The PDK used here is IHP SG13G2 with a modified .lib file: the timing, capacitance and power values were changed, while the .lef, .gds and wire RC files are unchanged. All results below are for the modified .lib, and differ from what the original PDK gives.

[src/rtl/ethernet_pkg.sv]
// Shared constants, register map defaults and FSM state type for the Ethernet TX path.
package ethernet_pkg;

  localparam int unsigned eth_mtu           = 2048;
  localparam int unsigned packet_size_width = 12;
  localparam int unsigned mmio_addr_width   = 14;
  localparam int unsigned size_width        = 2;
  localparam int unsigned poll_limit        = 1024;

  localparam logic [mmio_addr_width-1:0] tx_buf_base_default  = 14'h0800;
  localparam logic [mmio_addr_width-1:0] tx_req_addr_default  = 14'h1010;
  localparam logic [mmio_addr_width-1:0] tx_send_addr_default = 14'h1018;
  localparam logic [mmio_addr_width-1:0] tx_size_addr_default = 14'h1028;

  typedef enum logic [2:0] {
    IDLE, POLL_REQ, POLL_WAIT, WRITE, SIZE, SEND, DONE
  } state_e;

  // op_size encoding is log2 of the access size in bytes
  function automatic logic [size_width-1:0] full_word_size(input int unsigned width);
    return size_width'($clog2(width / 8));
  endfunction

endpackage

[src/rtl/ethernet_tx_poll_timer.sv]
// Counts consecutive "buffer busy" poll responses; flags the one that reaches the limit.
module ethernet_tx_poll_timer
  import ethernet_pkg::*;
#(
  parameter int unsigned limit_p = poll_limit
) (
  input  logic clk_i,
  input  logic reset_n_i,
  input  logic clear_i,
  input  logic zero_i,
  output logic expired_o
);

  localparam int unsigned cw_lp = $clog2(limit_p);

  logic [cw_lp-1:0] count;

  always_ff @(posedge clk_i) begin
    if (!reset_n_i || clear_i) begin
      count <= '0;
    end else if (zero_i) begin
      count <= count + cw_lp'(1);
    end
  end

  assign expired_o = zero_i && (count == cw_lp'(limit_p - 1));

endmodule

[src/rtl/ethernet_tx_mmio_initiator.sv]
// Copies one packet from a payload stream into the MAC TX buffer over MMIO, then triggers send.
// Optional poll timeout is enabled by defining ETH_TX_INIT_TIMEOUT_EN.
module ethernet_tx_mmio_initiator
  import ethernet_pkg::*;
#(
  parameter int unsigned                 data_width_p   = 32,
  parameter logic [mmio_addr_width-1:0]  tx_buf_base_p  = tx_buf_base_default,
  parameter logic [mmio_addr_width-1:0]  tx_req_addr_p  = tx_req_addr_default,
  parameter logic [mmio_addr_width-1:0]  tx_send_addr_p = tx_send_addr_default,
  parameter logic [mmio_addr_width-1:0]  tx_size_addr_p = tx_size_addr_default
) (
  input  logic                          clk_i,
  input  logic                          reset_n_i,
  input  logic                          cmd_v_i,
  input  logic [packet_size_width-1:0]  cmd_len_i,
  output logic                          cmd_ready_o,
  input  logic                          data_v_i,
  input  logic [data_width_p-1:0]       data_i,
  output logic                          data_yumi_o,
  output logic [mmio_addr_width-1:0]    addr_o,
  output logic                          write_en_o,
  output logic                          read_en_o,
  output logic [size_width-1:0]         op_size_o,
  output logic [data_width_p-1:0]       write_data_o,
  input  logic [data_width_p-1:0]       read_data_i,
  input  logic                          read_data_v_i,
  output logic                          done_o,
  output logic                          error_o,
  output logic                          busy_o
);

  localparam int unsigned           shift_lp   = $clog2(data_width_p / 8);
  localparam int unsigned           lw_lp      = packet_size_width + 1;
  localparam logic [size_width-1:0] op_full_lp = full_word_size(data_width_p);

  state_e                       state, state_n;
  logic [packet_size_width-1:0] len_r;
  logic [packet_size_width-1:0] beat_r;
  logic                         err_r;
  logic                         accept, len_ok, beat_last, timeout;
  logic [lw_lp-1:0]             beats_total;
  logic                         unused_read_bits;

  // accept is built from state rather than cmd_ready_o to keep the comb block loop-free
  assign accept      = cmd_v_i && reset_n_i && (state == IDLE);
  assign len_ok      = (cmd_len_i != '0) && (cmd_len_i <= packet_size_width'(eth_mtu));
  assign beats_total = (lw_lp'(len_r) + lw_lp'((data_width_p / 8) - 1)) >> shift_lp;
  assign beat_last   = ({1'b0, beat_r} == beats_total - lw_lp'(1));
  assign busy_o      = (state != IDLE);
  assign unused_read_bits = ^read_data_i[data_width_p-1:1];

`ifdef ETH_TX_INIT_TIMEOUT_EN
  logic poll_zero;
  assign poll_zero = (state == POLL_WAIT) && read_data_v_i && !read_data_i[0];

  ethernet_tx_poll_timer #(.limit_p(poll_limit)) u_poll_timer (
    .clk_i     (clk_i),
    .reset_n_i (reset_n_i),
    .clear_i   (accept),
    .zero_i    (poll_zero),
    .expired_o (timeout)
  );
`else
  assign timeout = 1'b0;
`endif

  always_ff @(posedge clk_i) begin
    if (!reset_n_i) begin
      state  <= IDLE;
      len_r  <= '0;
      beat_r <= '0;
      err_r  <= 1'b0;
    end else begin
      state <= state_n;
      if (accept) begin
        len_r  <= cmd_len_i;
        beat_r <= '0;
        err_r  <= !len_ok;
      end else if (state == WRITE && data_v_i) begin
        beat_r <= beat_r + packet_size_width'(1);
      end else if (state == POLL_WAIT && read_data_v_i && !read_data_i[0] && timeout) begin
        err_r <= 1'b1;
      end
    end
  end

  always_comb begin
    state_n      = state;
    cmd_ready_o  = 1'b0;
    data_yumi_o  = 1'b0;
    addr_o       = '0;
    write_en_o   = 1'b0;
    read_en_o    = 1'b0;
    op_size_o    = '0;
    write_data_o = '0;
    done_o       = 1'b0;
    error_o      = 1'b0;
    case (state)
      IDLE: begin
        cmd_ready_o = reset_n_i;
        if (accept) state_n = len_ok ? POLL_REQ : DONE;
      end
      POLL_REQ: begin
        read_en_o = 1'b1;
        addr_o    = tx_req_addr_p;
        op_size_o = op_full_lp;
        state_n   = POLL_WAIT;
      end
      POLL_WAIT: begin
        if (read_data_v_i) begin
          if (read_data_i[0])  state_n = WRITE;
          else if (timeout)    state_n = DONE;
          else                 state_n = POLL_REQ;
        end
      end
      WRITE: begin
        data_yumi_o = data_v_i;
        if (data_v_i) begin
          write_en_o   = 1'b1;
          addr_o       = tx_buf_base_p + (mmio_addr_width'(beat_r) << shift_lp);
          write_data_o = data_i;
          op_size_o    = op_full_lp;
          if (beat_last) state_n = SIZE;
        end
      end
      SIZE: begin
        write_en_o   = 1'b1;
        addr_o       = tx_size_addr_p;
        write_data_o = data_width_p'(len_r);
        op_size_o    = op_full_lp;
        state_n      = SEND;
      end
      SEND: begin
        write_en_o   = 1'b1;
        addr_o       = tx_send_addr_p;
        write_data_o = data_width_p'(1);
        op_size_o    = op_full_lp;
        state_n      = DONE;
      end
      DONE: begin
        done_o  = 1'b1;
        error_o = err_r;
        state_n = IDLE;
      end
      default: state_n = IDLE;
    endcase
  end

endmodule

[config.mk]
export PLATFORM = ihp-sg13g2
export DESIGN_NAME = ethernet_tx_mmio_initiator
export DESIGN_NICKNAME = d
export VERILOG_FILES = /design/src/rtl/ethernet_pkg.sv /design/src/rtl/ethernet_tx_poll_timer.sv /design/src/rtl/ethernet_tx_mmio_initiator.sv
export SDC_FILE = /design/constraint.sdc
export NUM_CORES = 1
export LEC_CHECK = 0
export BUFFER_PORTS_ARGS = -buffer_cell sg13g2_buf_4
export CORE_MARGIN = 20
export CORE_UTILIZATION = 25
export CTS_CLUSTER_DIAMETER = 60
export DETAILED_ROUTE_END_ITERATION = 10
export LIB_FILES = /design/modified/sg13g2_stdcell_typ_1p20V_25C.lib
export PLACE_DENSITY = 0.54
export SETUP_SLACK_MARGIN = 0.3
export SYNTH_ARGS = -nofsm -noshare
export SYNTH_HDL_FRONTEND = slang
export SYNTH_SLANG_ARGS = --single-unit
[constraint.sdc]
create_clock -name clk_i -period 3.11 [get_ports clk_i]
set_input_delay 0.1555 -clock clk_i [delete_from_list [all_inputs] [get_ports clk_i]]
set_output_delay 0.1555 -clock clk_i [all_outputs]
set_load 0.03 [all_outputs]
[ihp-sg13g2_excerpts/config.mk]
# Some lines of ihp-sg13g2/config.mk
# A value set with ?= is a default, which the design's own settings replace.
export DONT_USE_CELLS += \
sg13g2_lgcp_1 \
sg13g2_sighold \
sg13g2_slgcp_1 \
sg13g2_dfrbp_2
export CORE_MARGIN ?= 17.5
export PLACE_DENSITY ?= 0.65
export MIN_ROUTING_LAYER    ?= Metal2
export MAX_ROUTING_LAYER    ?= Metal5
[ihp-sg13g2_excerpts/tech.lef]
# Some lines of ihp-sg13g2/lef/sg13g2_tech.lef
LAYER Metal2
  TYPE ROUTING ;
  DIRECTION VERTICAL ;
  PITCH 0.48 ;
  WIDTH 0.20 ;
END Metal2
LAYER Metal3
  TYPE ROUTING ;
  DIRECTION HORIZONTAL ;
  PITCH 0.42 ;
  WIDTH 0.20 ;
END Metal3
LAYER Metal4
  TYPE ROUTING ;
  DIRECTION VERTICAL ;
  PITCH 0.48 ;
  WIDTH 0.20 ;
END Metal4
LAYER Metal5
  TYPE ROUTING ;
  DIRECTION HORIZONTAL ;
  PITCH 0.42 ;
  WIDTH 0.20 ;
END Metal5
# Some lines of ihp-sg13g2/lef/sg13g2_stdcell.lef
SITE CoreSite
  CLASS CORE ;
  SIZE 0.48 BY 3.78 ;
END CoreSite
[ihp-sg13g2_excerpts/setRC.tcl]
# Some lines of ihp-sg13g2/setRC.tcl
# Resistance in kohm and capacitance in pF, per um of wire. Final timing uses extracted values instead.
set_layer_rc -layer Metal2 -resistance 2.53519E-03 -capacitance 1.69121E-04
set_layer_rc -layer Metal3 -resistance 1.54329E-03 -capacitance 1.82832E-04
set_layer_rc -layer Metal4 -resistance 6.31424E-04 -capacitance 1.66454E-04
set_layer_rc -layer Metal5 -resistance 6.84051E-04 -capacitance 8.57431E-05
set_wire_rc -signal -resistance 2.07259E-03 -capacitance 1.73072E-04
set_wire_rc -clock -resistance 2.48603E-03 -capacitance 1.44812E-04
[ihp-sg13g2_excerpts/modified/cells.lib]
/* modified .lib (not the original values) */
/* An excerpt, not the whole library; the values are the modified ones that the flow read. It holds,
   for a selection of cell families, the type with the most total area after synthesis of the first
   run. It also covers part of the worst setup path after layout of the first run. Some of that
   path's arcs have their delay table, with only the index points near the path's slews and loads.
   The other tables are samples, cut to their first index points. Everything else is left out. */
/* /design/modified/sg13g2_stdcell_typ_1p20V_25C.lib (modified) */
library (sg13g2_stdcell_typ_1p20V_25C) {
  delay_model : table_lookup;
  capacitive_load_unit (1,pf);
  leakage_power_unit : "1pW";
  time_unit : "1ns";
  voltage_unit : "1V";
  nom_voltage : 1.2;
  power_lut_template (POWER_7x7ds1) {
    variable_1 : input_transition_time;
    variable_2 : total_output_net_capacitance;
  }
  lu_table_template (TIMING_DELAY_7x7ds1) {
    variable_1 : input_net_transition;
    variable_2 : total_output_net_capacitance;
  }
  power_lut_template (passive_POWER_7x1ds1) {
    variable_1 : input_transition_time;
  }
  cell (sg13g2_a22oi_1) {
    area : 10.8486;
    cell_leakage_power : 302.726;
    pin (Y) {
      direction : "output";
      function : "!((A1*A2)+(B1*B2))";
      max_capacitance : 0.3;
      timing () {
        related_pin : "A1";
        timing_sense : negative_unate;
        timing_type : combinational;
        cell_rise (TIMING_DELAY_7x7ds1) {
          index_1 ("0.0186, 0.0966, 0.174");
          index_2 ("0.001, 0.0234");
          values ( \
            "0.0454233, 0.155862", \
            "0.0689035, 0.183839", \
            "0.0828664, 0.207126" \
          );
        }
      }
    }
    pin (A1) {
      direction : "input";
      capacitance : 0.00325879;
    }
    pin (A2) {
      direction : "input";
      capacitance : 0.00325047;
    }
    pin (B1) {
      direction : "input";
      capacitance : 0.00318976;
    }
    pin (B2) {
      direction : "input";
      capacitance : 0.00316616;
    }
  }
  cell (sg13g2_and2_1) {
    area : 9.072;
    cell_leakage_power : 191.278;
    pin (X) {
      direction : "output";
      function : "(A*B)";
      max_capacitance : 0.3;
      timing () {
        related_pin : "B";
        timing_sense : positive_unate;
        timing_type : combinational;
        cell_rise (TIMING_DELAY_7x7ds1) {
          index_1 ("0.0186, 0.0966, 0.174");
          index_2 ("0.001, 0.0234, 0.039");
          values ( \
            "0.0765336, 0.150884, 0.197961", \
            "0.109925, 0.185127, 0.232265", \
            "0.132689, 0.209185, 0.256384" \
          );
        }
      }
      internal_power () {
        related_pin : "B";
        rise_power (POWER_7x7ds1) {
          index_1 ("0.0186, 0.0966");
          index_2 ("0.001, 0.0234, 0.039");
          values ( \
            "0.00866145, 0.00910755, 0.00911015", \
            "0.00838818, 0.00878753, 0.0088943" \
          );
        }
      }
    }
    pin (A) {
      direction : "input";
      capacitance : 0.00289852;
    }
    pin (B) {
      direction : "input";
      capacitance : 0.00289118;
    }
  }
  cell (sg13g2_buf_1) {
    area : 7.2576;
    cell_leakage_power : 232.769;
    pin (X) {
      direction : "output";
      function : "A";
      max_capacitance : 0.3;
      timing () {
        related_pin : "A";
        timing_sense : positive_unate;
        timing_type : combinational;
        cell_rise (TIMING_DELAY_7x7ds1) {
          index_1 ("0.0186, 0.0966, 0.174, 0.3294");
          index_2 ("0.0234, 0.039, 0.0648, 0.108");
          values ( \
            "0.141837, 0.195436, 0.283907, 0.431692", \
            "0.18355, 0.237236, 0.325569, 0.47358", \
            "0.210058, 0.263642, 0.352123, 0.499936", \
            "0.249326, 0.302809, 0.39089, 0.53853" \
          );
        }
      }
    }
    pin (A) {
      direction : "input";
      capacitance : 0.00264817;
    }
  }
  cell (sg13g2_dfrbpq_1) {
    area : 48.9888;
    cell_leakage_power : 1363.08;
    pin (Q) {
      direction : "output";
      function : "IQ";
      max_capacitance : 0.3;
      timing () {
        related_pin : "CLK";
        timing_sense : non_unate;
        timing_type : rising_edge;
        cell_rise (TIMING_DELAY_7x7ds1) {
          index_1 ("0.0186, 0.0966");
          index_2 ("0.0234, 0.039, 0.0648");
          values ( \
            "0.15952, 0.190708, 0.242454", \
            "0.186985, 0.218256, 0.269745" \
          );
        }
      }
    }
    pin (CLK) {
      direction : "input";
      capacitance : 0.00337901;
      internal_power () {
        rise_power (passive_POWER_7x1ds1) {
          index_1 ("0.0186, 0.0966, 0.174");
          values ( \
            "0.00817463, 0.00788877, 0.00790831" \
          );
        }
      }
    }
    pin (D) {
      direction : "input";
      capacitance : 0.00173194;
    }
    pin (RESET_B) {
      direction : "input";
      capacitance : 0.00620573;
    }
    ff (IQ,IQN) {
      clear : "RESET_B'";
      clocked_on : "CLK";
      next_state : "D";
    }
  }
  cell (sg13g2_inv_1) {
    area : 5.4432;
    cell_leakage_power : 105.215;
    pin (Y) {
      direction : "output";
      function : "!(A)";
      max_capacitance : 0.3;
      timing () {
        related_pin : "A";
        timing_sense : negative_unate;
        timing_type : combinational;
        cell_rise (TIMING_DELAY_7x7ds1) {
          index_1 ("0.0186, 0.0966");
          index_2 ("0.001, 0.0234, 0.039");
          values ( \
            "0.0150122, 0.0619747, 0.09354", \
            "0.0290784, 0.0929867, 0.12581" \
          );
        }
      }
      internal_power () {
        related_pin : "A";
        rise_power (POWER_7x7ds1) {
          index_1 ("0.0186, 0.0966, 0.174");
          index_2 ("0.001, 0.0234");
          values ( \
            "0.00136653, 0.00175728", \
            "0.00136613, 0.00153977", \
            "0.00153126, 0.00148964" \
          );
        }
      }
    }
    pin (A) {
      direction : "input";
      capacitance : 0.00398576;
    }
  }
  cell (sg13g2_mux2_1) {
    area : 18.144;
    cell_leakage_power : 406.459;
    pin (X) {
      direction : "output";
      function : "(!S*A0)+(S*A1)";
      max_capacitance : 0.3;
      timing () {
        related_pin : "A0";
        timing_sense : positive_unate;
        timing_type : combinational;
        cell_rise (TIMING_DELAY_7x7ds1) {
          index_1 ("0.0186, 0.0966");
          index_2 ("0.001, 0.0234, 0.039");
          values ( \
            "0.0800954, 0.151691, 0.196694", \
            "0.1161, 0.188033, 0.233133" \
          );
        }
      }
    }
    pin (A0) {
      direction : "input";
      capacitance : 0.00280836;
    }
    pin (A1) {
      direction : "input";
      capacitance : 0.00291346;
    }
    pin (S) {
      direction : "input";
      capacitance : 0.00510081;
    }
  }
  cell (sg13g2_nand2_2) {
    area : 10.8864;
    pin (Y) {
      direction : "output";
      function : "!(A*B)";
      max_capacitance : 0.6;
      timing () {
        related_pin : "B";
        timing_sense : negative_unate;
        timing_type : combinational;
        cell_fall (TIMING_DELAY_7x7ds1) {
          index_1 ("0.0186, 0.0966");
          index_2 ("0.001, 0.0468");
          values ( \
            "0.0234779, 0.0932295", \
            "0.0401488, 0.119107" \
          );
        }
      }
    }
    pin (A) {
      direction : "input";
      capacitance : 0.00631853;
    }
    pin (B) {
      direction : "input";
      capacitance : 0.00645584;
    }
  }
  cell (sg13g2_nand3_1) {
    area : 9.072;
    cell_leakage_power : 170.882;
    pin (Y) {
      direction : "output";
      function : "!(A*B*C)";
      max_capacitance : 0.3;
    }
    pin (A) {
      direction : "input";
      capacitance : 0.00325414;
    }
    pin (B) {
      direction : "input";
      capacitance : 0.00340072;
    }
    pin (C) {
      direction : "input";
      capacitance : 0.00336646;
    }
  }
  cell (sg13g2_nor2_1) {
    area : 7.2576;
    cell_leakage_power : 186.578;
    pin (Y) {
      direction : "output";
      function : "!(A+B)";
      max_capacitance : 0.3;
    }
    pin (A) {
      direction : "input";
      capacitance : 0.00337515;
    }
    pin (B) {
      direction : "input";
      capacitance : 0.00324016;
    }
  }
  cell (sg13g2_nor2b_2) {
    area : 12.7008;
    pin (Y) {
      direction : "output";
      function : "!(A+!B_N)";
      max_capacitance : 0.6;
      timing () {
        related_pin : "B_N";
        timing_sense : positive_unate;
        timing_type : combinational;
        cell_rise (TIMING_DELAY_7x7ds1) {
          index_1 ("0.0186, 0.0966, 0.174");
          index_2 ("0.001, 0.0468");
          values ( \
            "0.0848419, 0.231101", \
            "0.125911, 0.272297", \
            "0.153176, 0.300419" \
          );
        }
      }
    }
    pin (A) {
      direction : "input";
      capacitance : 0.00629553;
    }
    pin (B_N) {
      direction : "input";
      capacitance : 0.00297532;
    }
  }
  cell (sg13g2_o21ai_1) {
    area : 9.072;
    cell_leakage_power : 264.678;
    pin (Y) {
      direction : "output";
      function : "!((A1+A2)*B1)";
      max_capacitance : 0.3;
      timing () {
        related_pin : "A1";
        timing_sense : negative_unate;
        timing_type : combinational;
        cell_rise (TIMING_DELAY_7x7ds1) {
          index_1 ("0.0186, 0.0966");
          index_2 ("0.001, 0.0234, 0.039");
          values ( \
            "0.0648363, 0.216918, 0.321054", \
            "0.0924879, 0.248351, 0.352762" \
          );
        }
      }
    }
    pin (A1) {
      direction : "input";
      capacitance : 0.00367499;
    }
    pin (A2) {
      direction : "input";
      capacitance : 0.00364125;
    }
    pin (B1) {
      direction : "input";
      capacitance : 0.0034985;
    }
  }
  cell (sg13g2_or4_1) {
    area : 14.5152;
    cell_leakage_power : 229.602;
    pin (X) {
      direction : "output";
      function : "(A+B+C+D)";
      max_capacitance : 0.3;
      timing () {
        related_pin : "A";
        timing_sense : positive_unate;
        timing_type : combinational;
        cell_rise (TIMING_DELAY_7x7ds1) {
          index_1 ("0.0186, 0.0966, 0.174");
          index_2 ("0.001, 0.0234");
          values ( \
            "0.045934, 0.0932899", \
            "0.0752284, 0.12248", \
            "0.0954713, 0.143563" \
          );
        }
      }
    }
    pin (A) {
      direction : "input";
      capacitance : 0.00300191;
    }
    pin (B) {
      direction : "input";
      capacitance : 0.00289669;
    }
    pin (C) {
      direction : "input";
      capacitance : 0.00285869;
    }
    pin (D) {
      direction : "input";
      capacitance : 0.00276346;
    }
  }
  cell (sg13g2_tiehi) {
    area : 7.2576;
    cell_leakage_power : 145.746;
    pin (L_HI) {
      direction : "output";
      function : "1";
    }
  }
  cell (sg13g2_xnor2_1) {
    area : 14.5152;
    cell_leakage_power : 434.33;
    pin (Y) {
      direction : "output";
      function : "!(A^B)";
      max_capacitance : 0.3;
      timing () {
        related_pin : "A";
        timing_sense : non_unate;
        timing_type : combinational;
        cell_rise (TIMING_DELAY_7x7ds1) {
          index_1 ("0.0186, 0.0966");
          index_2 ("0.001, 0.0234, 0.039");
          values ( \
            "0.0592917, 0.203192, 0.301218", \
            "0.0893122, 0.238255, 0.336678" \
          );
        }
      }
    }
    pin (A) {
      direction : "input";
      capacitance : 0.00697102;
    }
    pin (B) {
      direction : "input";
      capacitance : 0.0063095;
    }
  }
}
# results with the modified .lib
# The excerpt's cells in the synthesized netlist of the first run
[synth_cell_usage] lib_cell="dfrbpq_1" count=28 total_area_um2=1371.7
[synth_cell_usage] lib_cell="inv_1" count=43 total_area_um2=234.1
[synth_cell_usage] lib_cell="and2_1" count=25 total_area_um2=226.8
[synth_cell_usage] lib_cell="nor2_1" count=29 total_area_um2=210.5
[synth_cell_usage] lib_cell="nand3_1" count=22 total_area_um2=199.6
[synth_cell_usage] lib_cell="o21ai_1" count=21 total_area_um2=190.5
[synth_cell_usage] lib_cell="xnor2_1" count=13 total_area_um2=188.7
[synth_cell_usage] lib_cell="a22oi_1" count=13 total_area_um2=141.0
[synth_cell_usage] lib_cell="buf_1" count=13 total_area_um2=94.3
[synth_cell_usage] lib_cell="or4_1" count=2 total_area_um2=29.0
[synth_cell_usage] lib_cell="mux2_1" count=1 total_area_um2=18.1
[synth_cell_usage] lib_cell="nor2b_2" count=1 total_area_um2=12.7
[synth_cell_usage] lib_cell="nand2_2" count=1 total_area_um2=10.9
[synth_cell_usage] lib_cell="tiehi" count=1 total_area_um2=7.3
[synth_cell_usage] lib_cell="types not in the excerpt (18)" count=84 total_area_um2=907.2
[synth_cell_usage] lib_cell="total" count=297 total_area_um2=3842.4

# Cell delays on the worst setup path of the routed design of the first run
# Extracted parasitics: loads include the wires, and delays are computed at the effective capacitance, not at the whole load.
[layout_launch] path_kind="flip-flop to output port" launch_clk_at_ns=0.2595
[layout_path_arcs] lib_cell="dfrbpq_1" arc="CLK -> Q" edges="rise -> rise" input_wire_delay_ns=0.0000 in_slew_ns=0.0669 fanout=6 load_cap_pF=0.0272 arc_delay_ns=0.1840 out_arrival_ns=0.4436
[layout_path_arcs] lib_cell="nor2b_2" arc="B_N -> Y" edges="rise -> rise" input_wire_delay_ns=0.0004 in_slew_ns=0.0838 fanout=3 load_cap_pF=0.0123 arc_delay_ns=0.1554 out_arrival_ns=0.5994
[layout_path_arcs] lib_cell="and2_1" arc="B -> X" edges="rise -> rise" input_wire_delay_ns=0.0001 in_slew_ns=0.0728 fanout=2 load_cap_pF=0.0122 arc_delay_ns=0.1373 out_arrival_ns=0.7367
[layout_path_arcs] lib_cell="nand2_2" arc="B -> Y" edges="rise -> fall" input_wire_delay_ns=0.0001 in_slew_ns=0.0667 fanout=8 load_cap_pF=0.0408 arc_delay_ns=0.0986 out_arrival_ns=0.8354
[layout_path_arcs] lib_cell="inv_1" arc="A -> Y" edges="fall -> rise" input_wire_delay_ns=0.0009 in_slew_ns=0.0942 fanout=6 load_cap_pF=0.0323 arc_delay_ns=0.1105 out_arrival_ns=0.9468
[layout_path_arcs] lib_cell="buf_1" arc="A -> X" edges="rise -> rise" input_wire_delay_ns=0.0004 in_slew_ns=0.1027 fanout=8 load_cap_pF=0.0426 arc_delay_ns=0.2512 out_arrival_ns=1.1983
[layout_path_arcs] lib_cell="buf_1" arc="A -> X" edges="rise -> rise" input_wire_delay_ns=0.0004 in_slew_ns=0.2195 fanout=8 load_cap_pF=0.0322 arc_delay_ns=0.2515 out_arrival_ns=1.4502
[layout_path_arcs] lib_cell="and2_1" arc="B -> X" edges="rise -> rise" input_wire_delay_ns=0.0005 in_slew_ns=0.1693 fanout=1 load_cap_pF=0.0057 arc_delay_ns=0.1473 out_arrival_ns=1.5980
[layout_path_arcs] lib_cell="buf_4" arc="A -> X" edges="rise -> rise" input_wire_delay_ns=0.0000 in_slew_ns=0.0420 fanout=1 load_cap_pF=0.0327 arc_delay_ns=0.1343 out_arrival_ns=1.7323
[layout_path_end] arrival_time_ns=1.7327 t_required_ns=2.9545 setup_slack_ns=1.2218

# results with the modified .lib
==> impl_metrics.py, run 1 <==
metrics = {
    "worst_hold_path": {
        "hp-class": "in2reg",
        "min_path_cells": 3,
        "min_from": "cmd_len_i[4]",
        "min_to": "len_r[4]$_SDFFE_PN0P_",
    },
    "routing": {
        "drt_first_pass_iters": 4,
        "dr_total_vias": 2235,
        "avgRoutedWirePerCell_um": 24.2,
        "wl_mm": 10.4,
        "viasPerCell": 5.19,
        "drc": 0,
        "drtIter0Drc": 135,
        "ant_nets": 0,
    },
    "sta": {
        "fin_crit_ps": 1890,
        "hold_violations": 0,
        "drv_fanout": 0,
        "relSlewSlack": 0.842,
        "worst_slew_pin_slew_ps": 396,
        "fmax_mhz": 530,
        "fin_crit_sh": 0.607,
        "clock-skew-final_ps": 2.16,
        "rsz0062_at_grt": "no",
        "final-setup-viol-count": 0,
        "fin_tns_setup_ps": 0,
        "slew_viol_final": 0,
    },
    "power_and_ir_drop": {
        "p_int_uw": 657,
        "vdd_drop_max_mv": 4.29,
        "p_sw_uw": 440,
        "combPwrFrac": 0.463,
        "swShare": 0.400,
        "cellLeakagePower_nw": 1510,
        "pwr-share-clk": 0.128,
        "power.density_mw_per_mm2": 197,
        "sequentialPowerShare": 0.409,
        "finalPower_mw": 1.10,
    },
    "critical_path": {
        "r2r-start": "state[2]$_SDFFE_PN0P_",
        "crit_fanout": 8,
        "slowest_stage": "buf_1",
        "cpPeakStageDelay_ps": 250,
        "startpoint_type": "register",
        "worstPathArrival_ps": 1730,
        "reg2reg_to": "len_r[7]$_SDFFE_PN0P_",
        "criticalPathCategory": "reg2out",
        "cp-end-kind": "primary output",
        "crit_chain": "nor2b_2 -> and2_1 -> nand2_2 -> inv_1 -> buf_1 -> buf_1 -> and2_1 -> buf_4",
        "rrSetupSlack_ps": 1640,
        "cp.buffers_inverters": 4,
        "critPathTopFamily": "buffers and inverters",
        "rr_worst_depth": 6,
        "critPathRequiredTime_ps": 2950,
    },
    "clock_network": {
        "cts_tree": "done",
        "clk_pin_slew_ps": 70,
        "cts_hold_buf": 0,
        "clock_latency_ps": 260,
        "cts_root_buf": "buf_4",
        "htreeDepth": 2,
        "cts_buffer_depth": 2,
        "cts_buffers": 5,
        "post-cts-setup-buffers": 0,
        "postCtsResizedCells": 0,
        "clock-sinks": 28,
    },
    "floorplan": {
        "die_area_mm2": 0.0269,
        "placementRows": 32,
        "die_y_um": 164,
        "start_util": 0.258,
        "die_w_um": 164,
        "pin_count": 136,
        "n_tap_cell": 0,
        "core-area_mm2": 0.0149,
    },
    "placed_design": {
        "portBuffers": 101,
        "dpl.hpwl_mm": 8.93,
        "place_congestion": 0.551,
    },
    "global_routing": {
        "grt_pass1_wl_mm": 15.7,
        "grtUsageTotal": 0.0518,
        "grt_max_degree": 9,
        "gr-total-overflow": 0,
        "antenna_found_initial": 0,
        "grt_pass1_vias": 2329,
    },
    "synth": {
        "ys.flop_type": "dfrbpq_1",
        "synth_cell_types": 32,
        "synth_warnings": 1,
        "yosysMostFrequentCell": "inv_1",
        "synth_top_area_frac": 0.357,
        "synth_cells": 297,
        "synth_common_cells": "inv_1, nor2_1, dfrbpq_1",
        "ys_seq_area_frac": 0.357,
        "yosysTopAreaCell": "dfrbpq_1",
        "syn_area_mm2": 0.00384,
        "synthTopCellsByArea": "dfrbpq_1, inv_1, and2_1",
        "ys_ff_latch": 28,
        "avgSynthCellArea_um2": 12.9,
    },
    "run_status": {
        "status": "completed",
    },
    "flow_run": {
        "cap_violations": 0,
    },
    "layout": {
        "drive_gt1_frac": 0.258,
        "layout.nets": 514,
        "fillers": 998,
        "antenna_cells": 0,
        "area_growth_pct": 44.9,
    },
}
-- area by class of cell --
cell class	count	area, um^2	area share
Multi-Input combinational cell	207	2080	0.374
Timing Repair Buffer	117	1580	0.284
Sequential cell	28	1370	0.246
Inverter	43	234	0.0420
Tie cell	31	225	0.0404
Clock buffer	5	72.6	0.0130
-- sequential cells by signal (all words and copies together) (netlist names) --
signal / count
beat_r: 12
state: 3
len_r: 12
err_r: 1
-- cells by family (layout without fill, tap and decap cells) --
logic type / Yosys count / count (layout) / synth area share
compound gates: 49 / 49 / 0.128
mux: 1 / 1 / 0.00472
buf+inv: 60 / 165 / 0.0977
simple gates: 134 / 134 / 0.322
xor+xnor: 23 / 23 / 0.0869
other cells: 2 / 31 / 0.00378
flops: 28 / 28 / 0.357
-- worst max-delay path by stage --
stage                     startpoint                to  slack, ps  depth (start not counted)
2_1_floorplan  state[0]$_SDFFE_PN0P_  write_data_o[24]       1780                          8
3_3_place_gp   state[0]$_SDFFE_PN0P_         addr_o[9]       1480                          8
3_5_place_dp   state[0]$_SDFFE_PN0P_        addr_o[10]       1470                          8
4_1_cts        state[0]$_SDFFE_PN0P_        addr_o[10]       1170                          8
5_1_grt        state[0]$_SDFFE_PN0P_        addr_o[10]       1020                          8
6_report       state[0]$_SDFFE_PN0P_        addr_o[10]       1220                          8
-- metal layers --
layer | GRT usage | wire, um
Metal5 | 0 | 0
Metal2 | 0.122 | 5220
Metal3 | 0.0889 | 5050
Metal4 | 0 | 133
-- layout by cell type (no fill, tap or decap), types with 9 or more instances in the layout --
master / instances
buf_4: 106
inv_1: 43
nor2_1: 29
dfrbpq_1: 28
tiehi: 28
and2_1: 25
nand3_1: 22
o21ai_1: 21
nand2_1: 18
buf_1: 16
a22oi_1: 13
xnor2_1: 13
xor2_1: 10
a21oi_1: 9
-- through the flow --
| step | worst slack (ps) | hold slack [ps] | std cells | utilization | cell area [um^2] |
|---|---|---|---|---|---|
| after floorplan | 1780 | 199 | 326 | - | 4050 |
| after global placement | 1480 | 208 | 426 | 0.368 | 5490 |
| after detailed placement | 1470 | 212 | 426 | 0.368 | 5490 |
| after CTS | 1170 | 53.4 | 431 | 0.373 | 5570 |
| after global routing | 1020 | 47.7 | 431 | 0.373 | 5570 |
| final | 1220 | 60.2 | 431 | 0.373 | 5570 |
-- power groups by stage --
stage / sequential [mW] / combinational (mW) / clock, mW
6_report: 0.449 / 0.509 / 0.140
3_5_place_dp: 0.458 / 0.509 / 0
4_1_cts: 0.450 / 0.511 / 0.145
5_1_grt: 0.456 / 0.556 / 0.156
2_1_floorplan: 0.443 / 0.336 / 0
3_3_place_gp: 0.458 / 0.505 / 0
-- worst min-delay path: cells and delay by family --
kind	cells	cell delay, ps
AOI/OAI and AO/OA	1	50
buffers and inverters	2	90
No activity file was read; power rests on OpenSTA's default activity.
==> inputs of run 2 (changes only) <==
Settings changed: PLACE_DENSITY 0.54 to 0.55.
Clock period 3.11 ns to 1.7 ns, I/O delays scaled along.
# results with the modified .lib
==> impl_metrics.py, run 2 (synthesis gave the netlist of run 1 again) <==
metrics = {
    "sta": {
        "final-setup-viol-count": 0,
        "fin_tns_setup_ps": 0,
        "relSlewSlack": 0.860,
        "drv_fanout": 0,
        "fin_crit_ps": 1370,
        "slew_viol_final": 0,
        "rsz0062_at_grt": "yes",
        "worst_slew_pin_slew_ps": 352,
        "fmax_mhz": 728,
        "fin_crit_sh": 0.808,
        "clock-skew-final_ps": 2.49,
        "hold_violations": 0,
        "setup_ws_ps": 326,
    },
    "clock_network": {
        "cts_tree": "done",
        "cts_buffer_depth": 2,
        "clk_pin_slew_ps": 70,
        "cts_buffers": 5,
        "clock-sinks": 28,
        "clock_latency_ps": 260,
        "cts_root_buf": "buf_4",
        "htreeDepth": 2,
    },
    "routing": {
        "drtIter0Drc": 65,
        "wl_metal3_mm": 4.91,
        "ant_nets": 0,
        "drt-metal2-wl_mm": 5.86,
        "drc": 0,
        "wl_mm": 10.8,
        "metal4_length_um": 57,
        "drt_first_pass_iters": 4,
        "avgRoutedWirePerCell_um": 23.8,
        "viasPerCell": 4.98,
        "dr_total_vias": 2265,
    },
    "placed_design": {
        "dp_slack_ps": 319,
        "dpl.hpwl_mm": 9.02,
        "portBuffers": 101,
        "place_congestion": 0.550,
    },
    "critical_path": {
        "rrSetupSlack_ps": 340,
        "rr_worst_depth": 7,
        "r2r-start": "len_r[1]$_SDFFE_PN0P_",
        "cpPeakStageDelay_ps": 450,
        "startpoint_type": "input pin",
        "crit_fanout": 5,
        "reg2reg_to": "state[2]$_SDFFE_PN0P_",
        "critPathTopFamily": "buffers and inverters",
        "slowest_stage": "dlygate4sd3_1",
        "worstSetupPathDepth": 8,
        "endpoint": "state[2]$_SDFFE_PN0P_",
        "worstPathArrival_ps": 1550,
        "criticalPathCategory": "in2reg",
        "critPathRequiredTime_ps": 1880,
        "cp-end-kind": "register",
        "cp.buffers_inverters": 2,
        "setup.worst_path.start": "cmd_len_i[5]",
        "crit_chain": "dlygate4sd3_1 -> buf_4 -> nor4_1 -> nand3_1 -> xnor2_1 -> o21ai_1 -> and4_1 -> a21o_1",
    },
    "global_routing": {
        "grtUsageTotal": 0.0528,
        "gr-total-overflow": 0,
        "antenna_found_initial": 0,
        "grt_max_degree": 9,
        "grt_pass1_vias": 2306,
        "grt_pass1_wl_mm": 16.1,
    },
    "power_and_ir_drop": {
        "power.density_mw_per_mm2": 350,
        "vdd_drop_max_mv": 6.10,
        "cellLeakagePower_nw": 1470,
    },
    "floorplan": {
        "die_y_um": 164,
        "core-area_mm2": 0.0149,
        "die_area_mm2": 0.0269,
        "die_w_um": 164,
        "pin_count": 136,
        "n_tap_cell": 0,
        "start_util": 0.258,
        "placementRows": 32,
    },
    "layout": {
        "area_growth_pct": 54.3,
        "final_cell_mix": "buf_4, inv_1, nor2_1, tiehi, dfrbpq_1",
        "layout.nets": 538,
        "reg.largest.list": "beat_r (12), len_r (12), state (3)",
        "final_common_cell": "buf_4",
        "drive_gt1_frac": 0.273,
        "antenna_cells": 0,
    },
    "worst_hold_path": {
        "hp-class": "in2reg",
    },
    "flow_run": {
        "cap_violations": 0,
    },
    "run_status": {
        "status": "completed",
    },
}
==> run 2: changes by cell type in the layout (fill, tap and decap cells not counted), sizes merged <==
| cell | before | now |
|---|---|---|
| buf | 122 | 135 |
| dlygate4sd3 | 0 | 11 |
==> run 2: worst min-delay path by stage <==
stage,slack (ps),start,depth (start not counted),end
finish,10,cmd_len_i[11],3,len_r[11]$_SDFFE_PN0P_
global route,6,cmd_len_i[11],3,len_r[11]$_SDFFE_PN0P_
CTS,10,cmd_len_i[11],3,len_r[11]$_SDFFE_PN0P_
detailed placement,210,err_r$_SDFFE_PN0P_,2,err_r$_SDFFE_PN0P_
global placement,210,err_r$_SDFFE_PN0P_,2,err_r$_SDFFE_PN0P_
floorplan,180,cmd_len_i[1],2,len_r[1]$_SDFFE_PN0P_
==> run 2: what timing repair did <==
| action | in CTS | in global routing |
|---|---|---|
| gates cloned | 0 | 0 |
| setup buffers | 1 | 10 |
| endpoints found under the setup margin | 37 | 15 |
| pin swaps | 1 | 6 |
| resized for setup | 16 | 2 |
| hold buffers | 11 | 0 |
| hold endpoints to repair | 11 | 0 |
==> run 2: power by group <==
part           internal, mW  switching, mW
clock                0.0929          0.159
combinational         0.417          0.577
sequential            0.744         0.0826
==> run 2: area by class of cell <==
type,count,area [um^2]
Fill cell,984,8990
Sequential cell,28,1380
Tie cell,31,225
Inverter,43,240
Multi-Input combinational cell,207,2090
Clock buffer,5,72.6
Timing Repair Buffer,141,1930
==> run 2: stage by stage <==
step                 util  power [mW]  instances  cell area, um^2  hold WS, ps
global placement    0.369        1.76        428             5510          208
detailed placement  0.369        1.77        428             5510          211
global route        0.397        2.20        455             5930         5.80
floorplan               -        1.42        326             4050          177
CTS                 0.392        2.06        445             5850         11.6
finish              0.397        2.07        455             5930         14.2
==> run 2: worst register-to-register path: cells and delay by family (launching register included) <==
family                    cells  stage delay (ps)
AOI/OAI and AO/OA             1              100
xor gates and xnor gates      1              120
buffers and inverters         1              180
DFF                           1              170
and+or+nand+nor               4              730
==> run 2: layer usage <==
layer	up-vias	part of all wire	track usage
Metal5	-	0	0
Metal4	0	0.0053	0
Metal3	20	0.45	0.0868
Metal2	958	0.54	0.129
Metal1	1287	-	-
==> inputs of run 3 (changes only) <==
Settings changed: PLACE_DENSITY 0.55 to 0.54.
Clock period 1.7 ns to 1.35 ns, I/O delays scaled along.
# results with the modified .lib
==> impl_metrics.py, run 3 (synthesis gave the netlist of run 1 again) <==
metrics = {
    "run_status": {
        "status": "completed",
    },
    "worst_hold_path": {
        "min_path_cells": 3,
        "hp-class": "in2reg",
        "min_from": "reset_n_i",
        "min_to": "beat_r[1]$_SDFFE_PP0P_",
    },
    "layout": {
        "fin_area_mm2": 0.00651,
        "fillers": 971,
        "finish.utilization": 0.436,
        "reg.largest.list": "beat_r (12), len_r (12), state (3)",
        "antenna_cells": 0,
        "layout.nets": 557,
        "final_cells": 477,
        "final_cell_mix": "buf_4, inv_1, tiehi, buf_1",
        "drive_gt1_frac": 0.382,
        "area_growth_pct": 69.4,
        "final_common_cell": "buf_4",
    },
    "routing": {
        "viasPerCell": 5.19,
        "wl_mm": 11.5,
        "drt_first_pass_iters": 4,
        "metal4_length_um": 173,
        "ant_nets": 0,
        "highest_layer": "Metal4",
        "drc": 0,
        "drtIter0Drc": 76,
        "avgRoutedWirePerCell_um": 24.2,
        "drt-metal2-wl_mm": 6.71,
        "wl_metal3_mm": 4.66,
        "dr_total_vias": 2475,
    },
    "power_and_ir_drop": {
        "finalPower_mw": 2.91,
        "power.density_mw_per_mm2": 447,
        "cellLeakagePower_nw": 1400,
        "vdd_drop_max_mv": 12.0,
    },
    "global_routing": {
        "antenna_found_initial": 0,
        "grtUsageTotal": 0.0592,
        "grt_pass1_wl_mm": 17.8,
        "gr-total-overflow": 0,
        "grt_pass1_vias": 2648,
        "grt_max_degree": 9,
    },
    "sta": {
        "fin_crit_sh": 0.929,
        "relSlewSlack": 0.874,
        "fin_tns_setup_ps": 0,
        "drv_fanout": 0,
        "fin_crit_ps": 1250,
        "hold_violations": 0,
        "holdWs_ps": 45.3,
        "final-setup-viol-count": 0,
        "rsz0062_at_grt": "yes",
        "clock-skew-final_ps": 5.43,
        "fmax_mhz": 797,
        "setup_ws_ps": 96.1,
        "slew_viol_final": 0,
        "worst_slew_pin_slew_ps": 315,
    },
    "floorplan": {
        "n_tap_cell": 0,
        "die_area_mm2": 0.0269,
        "start_util": 0.258,
        "pin_count": 136,
        "placementRows": 32,
        "core-area_mm2": 0.0149,
        "die_y_um": 164,
        "die_w_um": 164,
    },
    "clock_network": {
        "clock-sinks": 28,
        "clk_pin_slew_ps": 70,
        "cts_buffers": 5,
        "cts_buffer_depth": 2,
        "cts_root_buf": "buf_4",
        "clock_latency_ps": 260,
        "cts_tree": "done",
        "htreeDepth": 2,
    },
    "critical_path": {
        "critPathRequiredTime_ps": 1280,
        "crit_fanout": 8,
        "cp-end-kind": "primary output",
        "rrSetupSlack_ps": 130,
        "startpoint_type": "register",
        "r2r-start": "len_r[2]$_SDFFE_PN0P_",
        "worstPathArrival_ps": 1190,
        "reg2reg_to": "state[2]$_SDFFE_PN0P_",
        "rr_worst_depth": 7,
        "criticalPathCategory": "reg2out",
    },
    "placed_design": {
        "placed_cell_area_mm2": 0.00568,
        "place_congestion": 0.554,
        "dpl.hpwl_mm": 9.64,
        "portBuffers": 101,
        "dp_slack_ps": -86.5,
        "dp.cells": 439,
    },
    "flow_run": {
        "cap_violations": 0,
    },
}
-- run 3: changes by cell type in the layout (fill, tap and decap cells not counted), sizes merged --
cell / before / now
dlygate4sd3: 11 / 12
buf: 135 / 156
-- run 3: layer usage --
metal | vias to the layer above | global-route usage
Metal1 | 1325 | -
Metal2 | 1103 | 0.157
Metal3 | 47 | 0.0881
Metal4 | 0 | 0
Metal5 | - | 0
-- run 3: cell type report --
cell class | instances | area [um^2] | area share
repair buffers | 160 | 2370 | 0.364
multi-input cells | 207 | 2190 | 0.336
flip-flops and latches | 28 | 1380 | 0.213
inverters | 43 | 245 | 0.0376
tie cells | 31 | 225 | 0.0346
clock buffers | 8 | 94.3 | 0.0145
-- run 3: how the worst max path moves through the flow --
stage,endpoint,start,depth (start not counted)
after detailed placement,beat_r[0]$_SDFFE_PP0P_,state[0]$_SDFFE_PN0P_,9
final,addr_o[5],state[0]$_SDFFE_PN0P_,8
after CTS,addr_o[4],state[0]$_SDFFE_PN0P_,9
after floorplan,state[2]$_SDFFE_PN0P_,len_r[3]$_SDFFE_PN0P_,6
after global placement,state[2]$_SDFFE_PN0P_,len_r[3]$_SDFFE_PN0P_,7
after global routing,addr_o[4],state[0]$_SDFFE_PN0P_,9
-- run 3: repair_timing --
| item | 4_1_cts | 5_1_grt |
|---|---|---|
| setup endpoints to repair | 68 | 78 |
| hold buffers | 12 | 0 |
| pin swaps | 11 | 12 |
| gates resized for setup | 48 | 24 |
| cloned | 0 | 0 |
| setup buffers | 11 | 7 |
| endpoints found under the hold margin | 12 | 0 |
-- run 3: worst max-delay path, stage by stage (launching register included) --
cell and delay [ps]:
dfrbpq_2 160, nor2b_2 120, and2_1 130, nand2_2 60, inv_4 60, buf_16 100
buf_16 90, a21o_1 110, buf_8 110
-- run 3: power by group --
part	internal, mW	total, mW	switching, mW
clock	0.138	0.340	0.201
sequential	0.941	1.05	0.105
combinational	0.695	1.52	0.827
total	1.77	2.91	1.13
